$ cat config.mk
export PLATFORM = ihp-sg13g2
export DESIGN_NAME = cpu_pipe_ctrl
export DESIGN_NICKNAME = d
export VERILOG_FILES = /design/src/rtl/cpu_pipe_pkg.sv /design/src/rtl/cpu_hazard_match.sv /design/src/rtl/cpu_pipe_ctrl.sv
export SDC_FILE = /design/constraint.sdc
export NUM_CORES = 1
export LEC_CHECK = 0
export BUFFER_PORTS_ARGS = -buffer_cell sg13g2_buf_2
export CORE_MARGIN = 17
export CORE_UTILIZATION = 52
export DETAILED_ROUTE_END_ITERATION = 8
export PLACE_DENSITY_LB_ADDON = 0.15
export SETUP_SLACK_MARGIN = 0.3
export SLEW_MARGIN = 40
export SYNTH_ARGS = -nofsm -noshare
export SYNTH_HDL_FRONTEND = slang
export SYNTH_SLANG_ARGS = --single-unit
$ cat constraint.sdc
create_clock -name clk -period 1.5 [get_ports clk]
set_clock_uncertainty 0.15 [all_clocks]
set_input_delay 0.3 -clock clk [delete_from_list [all_inputs] [get_ports clk]]
set_output_delay 0.3 -clock clk [all_outputs]
set_load 0.02 [all_outputs]
$ cat src/rtl/cpu_pipe_pkg.sv
// Shared types and constants for the CPU pipeline-control slice:
// tracker record layout, stage indices and mode encodings.
package cpu_pipe_pkg;

  // Widest register address any configuration may use; records store
  // wrt_reg zero-extended to this width.
  localparam int unsigned MAX_REG_ADDR_W = 8;

  localparam int unsigned STG_IF = 0;
  localparam int unsigned STG_ID = 1;

  typedef enum int unsigned {
    BYPASS_NONE = 0,
    BYPASS_FWD  = 1
  } bypass_e;

  typedef enum int unsigned {
    JB_STALL      = 0,
    JB_PREDICT_NT = 1
  } jb_mode_e;

  typedef struct packed {
    logic                      valid;
    logic                      wrt_en;
    logic [MAX_REG_ADDR_W-1:0] wrt_reg;
    logic                      is_load;
    logic                      is_jb;
  } stage_rec_t;

endpackage

$ cat src/rtl/cpu_hazard_match.sv
// Compares one ID source register against the in-flight tracker records and
// reports any match, the youngest matching stage and a load-in-stage-2 match.
module cpu_hazard_match
  import cpu_pipe_pkg::*;
#(
  parameter int unsigned NUM_STAGES = 5,
  parameter int unsigned IDX_W      = 3
) (
  input  logic [MAX_REG_ADDR_W-1:0]   src,
  input  logic                        src_en,
  input  stage_rec_t [NUM_STAGES-1:2] recs,
  output logic                        hit,
  output logic [IDX_W-1:0]            idx,
  output logic                        load2
);

  // Scan oldest to youngest so the lowest matching stage index wins.
  always_comb begin
    hit   = 1'b0;
    idx   = '0;
    load2 = 1'b0;
    for (int unsigned s = NUM_STAGES - 1; s >= 2; s--) begin
      if (src_en && recs[s].valid && recs[s].wrt_en && (recs[s].wrt_reg == src)) begin
        hit   = 1'b1;
        idx   = IDX_W'(s);
        load2 = (s == 2) && recs[s].is_load;
      end
    end
  end

endmodule

$ cat src/rtl/cpu_pipe_ctrl.sv
// Pipeline control: tracks in-flight instructions from ID to WB and derives
// stage enables, bubbles, flushes, RAW/jb stalls, redirects and forward selects.
module cpu_pipe_ctrl
  import cpu_pipe_pkg::*;
#(
  parameter int unsigned NUM_STAGES    = 5,
  parameter int unsigned REG_ADDR_W    = 4,
  parameter int unsigned RESOLVE_STAGE = 2,
  parameter int unsigned BYPASS        = 0,
  parameter int unsigned JB_MODE       = 0
) (
  input  logic                          clk,
  input  logic                          rst,
  input  logic                          ext_hold,
  input  logic                          dec_valid,
  input  logic [REG_ADDR_W-1:0]         dec_src1,
  input  logic [REG_ADDR_W-1:0]         dec_src2,
  input  logic                          dec_src1_en,
  input  logic                          dec_src2_en,
  input  logic [REG_ADDR_W-1:0]         dec_wrt_reg,
  input  logic                          dec_wrt_en,
  input  logic                          dec_is_load,
  input  logic                          dec_is_jb,
  input  logic                          jb_taken,
  output logic                          pc_en,
  output logic                          ifid_en,
  output logic                          ifid_flush,
  output logic [NUM_STAGES-3:0]         stage_en,
  output logic [NUM_STAGES-1:0]         stage_valid,
  output logic                          stall_rw,
  output logic                          stall_jb,
  output logic                          redirect,
  output logic [$clog2(NUM_STAGES)-1:0] fwd_sel1,
  output logic [$clog2(NUM_STAGES)-1:0] fwd_sel2
);

  localparam int unsigned IDX_W      = $clog2(NUM_STAGES);
  localparam bit          FWD_ON     = (BYPASS == BYPASS_FWD);
  localparam bit          PREDICT_NT = (JB_MODE == JB_PREDICT_NT);

  stage_rec_t [NUM_STAGES-1:2] recs;
  stage_rec_t                  dec_rec;

  logic             hit1, hit2, ld1, ld2;
  logic [IDX_W-1:0] idx1, idx2;
  logic             stall_rw_c, stall_jb_c, redirect_c, jb_pending;

  cpu_hazard_match #(
    .NUM_STAGES(NUM_STAGES),
    .IDX_W     (IDX_W)
  ) u_match1 (
    .src   (MAX_REG_ADDR_W'(dec_src1)),
    .src_en(dec_src1_en),
    .recs  (recs),
    .hit   (hit1),
    .idx   (idx1),
    .load2 (ld1)
  );

  cpu_hazard_match #(
    .NUM_STAGES(NUM_STAGES),
    .IDX_W     (IDX_W)
  ) u_match2 (
    .src   (MAX_REG_ADDR_W'(dec_src2)),
    .src_en(dec_src2_en),
    .recs  (recs),
    .hit   (hit2),
    .idx   (idx2),
    .load2 (ld2)
  );

  always_comb begin
    dec_rec = '0;
    if (dec_valid) begin
      dec_rec.valid   = 1'b1;
      dec_rec.wrt_en  = dec_wrt_en;
      dec_rec.wrt_reg = MAX_REG_ADDR_W'(dec_wrt_reg);
      dec_rec.is_load = dec_is_load;
      dec_rec.is_jb   = dec_is_jb;
    end
  end

  always_comb begin
    stall_rw_c = dec_valid & (FWD_ON ? (ld1 | ld2) : (hit1 | hit2));
    jb_pending = dec_valid & dec_is_jb;
    for (int unsigned s = 2; s < RESOLVE_STAGE; s++) begin
      jb_pending = jb_pending | (recs[s].valid & recs[s].is_jb);
    end
    stall_jb_c = ~PREDICT_NT & jb_pending & ~rst;
    // A held pipe must not redirect: jb_taken is sampled again once released.
    redirect_c = recs[RESOLVE_STAGE].valid & recs[RESOLVE_STAGE].is_jb
               & jb_taken & ~ext_hold & ~rst;
  end

  always_comb begin
    pc_en       = 1'b0;
    ifid_en     = 1'b0;
    ifid_flush  = 1'b0;
    stage_en    = '0;
    stage_valid = '0;
    stall_rw    = 1'b0;
    stall_jb    = 1'b0;
    redirect    = 1'b0;
    fwd_sel1    = '0;
    fwd_sel2    = '0;
    if (rst) begin
      ifid_flush = 1'b1;
    end else begin
      stage_valid[STG_IF] = 1'b1;
      stage_valid[STG_ID] = dec_valid;
      for (int unsigned s = 2; s < NUM_STAGES; s++) begin
        stage_valid[s] = recs[s].valid;
      end
      stall_rw = stall_rw_c & ~redirect_c;
      stall_jb = stall_jb_c;
      redirect = redirect_c;
      if (FWD_ON && dec_valid && !stall_rw_c) begin
        fwd_sel1 = hit1 ? idx1 : '0;
        fwd_sel2 = hit2 ? idx2 : '0;
      end
      if (!ext_hold) begin
        stage_en = '1;
        if (redirect_c) begin
          pc_en      = 1'b1;
          ifid_en    = 1'b1;
          ifid_flush = 1'b1;
        end else if (stall_rw_c) begin
          pc_en   = 1'b0;
          ifid_en = 1'b0;
        end else if (stall_jb_c) begin
          ifid_en    = 1'b1;
          ifid_flush = 1'b1;
        end else begin
          pc_en   = 1'b1;
          ifid_en = 1'b1;
        end
      end
    end
  end

  // On redirect, records leaving stages 2..RESOLVE_STAGE-1 are wrong-path and
  // land as bubbles in stages 3..RESOLVE_STAGE.
  always_ff @(posedge clk) begin
    if (rst) begin
      recs <= '0;
    end else if (!ext_hold) begin
      if (redirect_c || stall_rw_c) recs[2] <= '0;
      else                          recs[2] <= dec_rec;
      for (int unsigned s = 3; s < NUM_STAGES; s++) begin
        if (redirect_c && (s <= RESOLVE_STAGE)) recs[s] <= '0;
        else                                    recs[s] <= recs[s-1];
      end
    end
  end

endmodule

==> metrics.md <==
| Metric | Value |
|---|---|
| Arr. time, crit path | `1.18 ns` |
| Worst slew pin tran | `0.274 ns` |
| Fin crit period | `1.63 ns` |
| Pwr/cell area | `341 nW/um^2` |
| First-pass GRT wire length | `7.60 mm` |
| Largest register FFs | `19` |
| Core area | `3980 um^2` |
| Post-synthesis cell type count | `24` |
| CP Data Required Time | `1.05 ns` |
| Simple-Gate Fraction of Synth Area | `26.4%` |
| Post-synthesis compound-gate area fraction | `9.83%` |
| Post-CTS Hold Fix Bufs | `0` |
| TritonCTS clock tree | `built` |
| CTS root buf | `buf_2` |
| Xor/xnor share of the synthesized area | `15.3%` |
| Placer Congestion | `0.488` |
| Metal3 wire length | `1.98 mm` |
| Mapped Cells | `157` |
| Avg Cell Area, Syn | `14.5 um^2` |
| Routed wl Metal4 | `213 um` |
| Final setup vio count | `11` |
| Final nets | `254` |
| Failing checks | `negative setup slack` |
| Most frequent cells after synthesis | `nand2_1, dfrbpq_1, xor2_1` |
| Top post-synthesis cells by area | `dfrbpq_1, xor2_1, nand2_1, a21oi_1, nand2b_1` |
| Cell taking the most area after synthesis | `dfrbpq_1` |
| Mapped cell area | `2270 um^2` |
| Max Root-Sink Buffers | `2` |
| Total chip power | `1.03 mW` |
| TritonRoute pass-1 iters | `4` |
| Max-fanout violation count | `0` |
| Area grow syn2layout | `32.9%` |
| CTS sink count | `19` |
| Family with the most delay on the worst path | `compound AO/OA/AOI/OAI gates` |
| Ys flop type | `dfrbpq_1` |
| Worst Setup Start Kind | `flip-flop` |
| Max Cap Viol | `0` |
| Placed instance count | `212` |
| Largest net degree at the start of global routing | `9` |
| DRC | `0` |
| Crit-path cells | `xor2_1, nor3_2, a22oi_1, nand3b_1, o21ai_1, buf_2` |
| Post-layout util | `75.8%` |
| WP buf/inv | `1` |
| Post-Place Setup Slack | `-0.0832 ns` |
| Finished Layout Cells | `231` |
| CTS Buf Count | `5` |
| Status | `finished with violations` |
| WP depth | `6` |
| Gr usage total | `7.17%` |
| 1st-iter DRT viols | `117` |
| Die width | `100 um` |
| Final slew viol count | `0` |
| Ports | `42` |
| Crit-path slowest cell | `dfrbpq_2` |
| Die area | `10000 um^2` |
| Die Y | `100 um` |
| Top reg by flops | `recs` |
| Worst setup margin | `-0.133 ns` |
| Worst reg2reg path depth | `12` |
| Fin crit share | `109%` |
| Vias | `1207` |
| Unrepaired setup endpoints after global routing | `yes` |
| H-tree levels | `2` |
| CP max stage delay | `0.21 ns` |
| Synth top area share | `41.0%` |
| Routed wire per std cell | `21.3 um` |
| Initial Util | `57.1%` |
| Worst rel slew slack | `89.1%` |
| Critical path class | `flip-flop to output port` |
| Share of post-route cells with drive strength above 1 | `29.0%` |
| Metal2 WL | `2.73 mm` |
| Syn. warnings | `1` |
| Post-synthesis mux area share | `0%` |
| CTS clk-pin slew, worst paths | `0.06 ns` |
| Tapcells inserted | `0` |
| CP Capture Type | `output port` |
| Buffers on Ports | `34` |
| Vias in the first global route | `1244` |
| Largest family of logic cells by synthesized area | `simple AND/OR/NAND/NOR gates` |
| Hold Path Depth | `2` |
| Num rows | `16` |
| Final WL | `4.92 mm` |
| Worst vdd ir | `2.70 mV` |
| FMAX | `0.612 GHz` |
| Final ANT Viol Nets | `0` |
| Via density per instance | `5.23` |
| Post-DP HPWL | `3.75 mm` |
| Most common cell in the netlist | `nand2_1` |
| Total gr overflow | `0` |
| Clock Latency Late Sink | `0.19 ns` |
| Endpoints failing hold | `0` |
| Diode count | `0` |
| Regs by FF count | `recs (19)` |
| #FFs+latches synth | `19` |
| Type of the worst min-delay path | `input port to flip-flop` |
| Seq/Total Area, Yosys | `41.0%` |
| CP Max Fanout | `5` |
| Initial antenna violation count | `0` |
| Lkg Pwr | `78.7 nW` |
[cell usage in the layout, fill, tap and decap left out]
master and count:
nor3_1 3, tielo 6, nor3_2 3, o21ai_1 9, nand4_1 1, and4_1 6, nor2_1 3, tiehi 19
a21oi_1 12, nand3b_1 2, xnor2_1 6, and2_2 2, buf_1 18, nand2_1 22, inv_1 8, nand3_1 2
dfrbpq_1 9, dfrbpq_2 10, buf_4 2, buf_8 5, nand2_2 2, a22oi_1 3, xor2_1 18, nor2b_1 5
nand2b_1 12, nor2_2 2, nor2b_2 1, buf_2 39, inv_2 1
[where the power goes]
part	total (mW)	internal (mW)	switching (mW)
registers	0.708	0.698	0.00926
clock network	0.179	0.0684	0.110
logic	0.141	0.0656	0.0755
[through the flow]
| stage | cell area [um^2] | TNS [ns] | hold slack (ns) |
|---|---|---|---|
| global placement | 2740 | -0.101 | 0.126 |
| finish | 3020 | -1.04 | 0.122 |
| global route | 3020 | -2.17 | 0.100 |
| floorplan | 2520 | 0 | 0.113 |
| CTS | 2940 | -0.396 | 0.114 |
| detailed placement | 2740 | -0.293 | 0.131 |
[worst reg2reg max path, stage delays in order (launching register included)]
cell	delay, ns
dfrbpq_2	0.20
buf_1	0.09
xor2_1	0.13
nor3_2	0.05
a22oi_1	0.17
buf_1	0.11
buf_1	0.07
buf_1	0.07
buf_1	0.06
buf_1	0.06
nand4_1	0.09
buf_2	0.14
o21ai_1	0.09
[area by class of cell]
type / instances / area [um^2]
multi-input combinational: 114 / 1200
sequential: 19 / 949
fill: 184 / 962
clock buffer: 5 / 45.4
timing repair buffer: 59 / 586
clock inverter: 1 / 5.44
tie: 25 / 181
inverter: 8 / 45.4
[layer usage]
layer | global-route usage (%) | vias to the layer above | share of wire (%)
Metal2 | 19.4 | 536 | 55
Metal5 | 0 | - | 0
Metal4 | 0.249 | 0 | 4.3
Metal1 | - | 641 | -
Metal3 | 10.2 | 30 | 40
[logic make-up after synthesis]
family / Yosys count
buffers and inverters: 22
XOR/XNOR: 24
flip-flops: 19
other: 2
AO/OA/AOI/OAI: 24
AND/OR/NAND/NOR: 66
[worst paths after layout]
kind	startpoint	endpoint	slack, ns
setup / recovery	recs[27]$_SDFFE_PP0N_	ifid_flush	-0.13
hold / removal	rst	recs[15]$_SDFFE_PP0N_	0.12
setup reg to reg	recs[17]$_SDFFE_PP0N_	recs[5]$_SDFFE_PP0N_	-0.10
hold reg to reg	recs[0]$_SDFFE_PP0N_	recs[0]$_SDFFE_PP0N_	0.15
[repair_timing]
item | CTS | global route
gates cloned | 0 | 0
pin swaps | 20 | 13
endpoints found under the setup margin | 15 | 16
resized for setup | 20 | 5
setup buffers | 9 | 4
(Power assumes the default switching activity.)
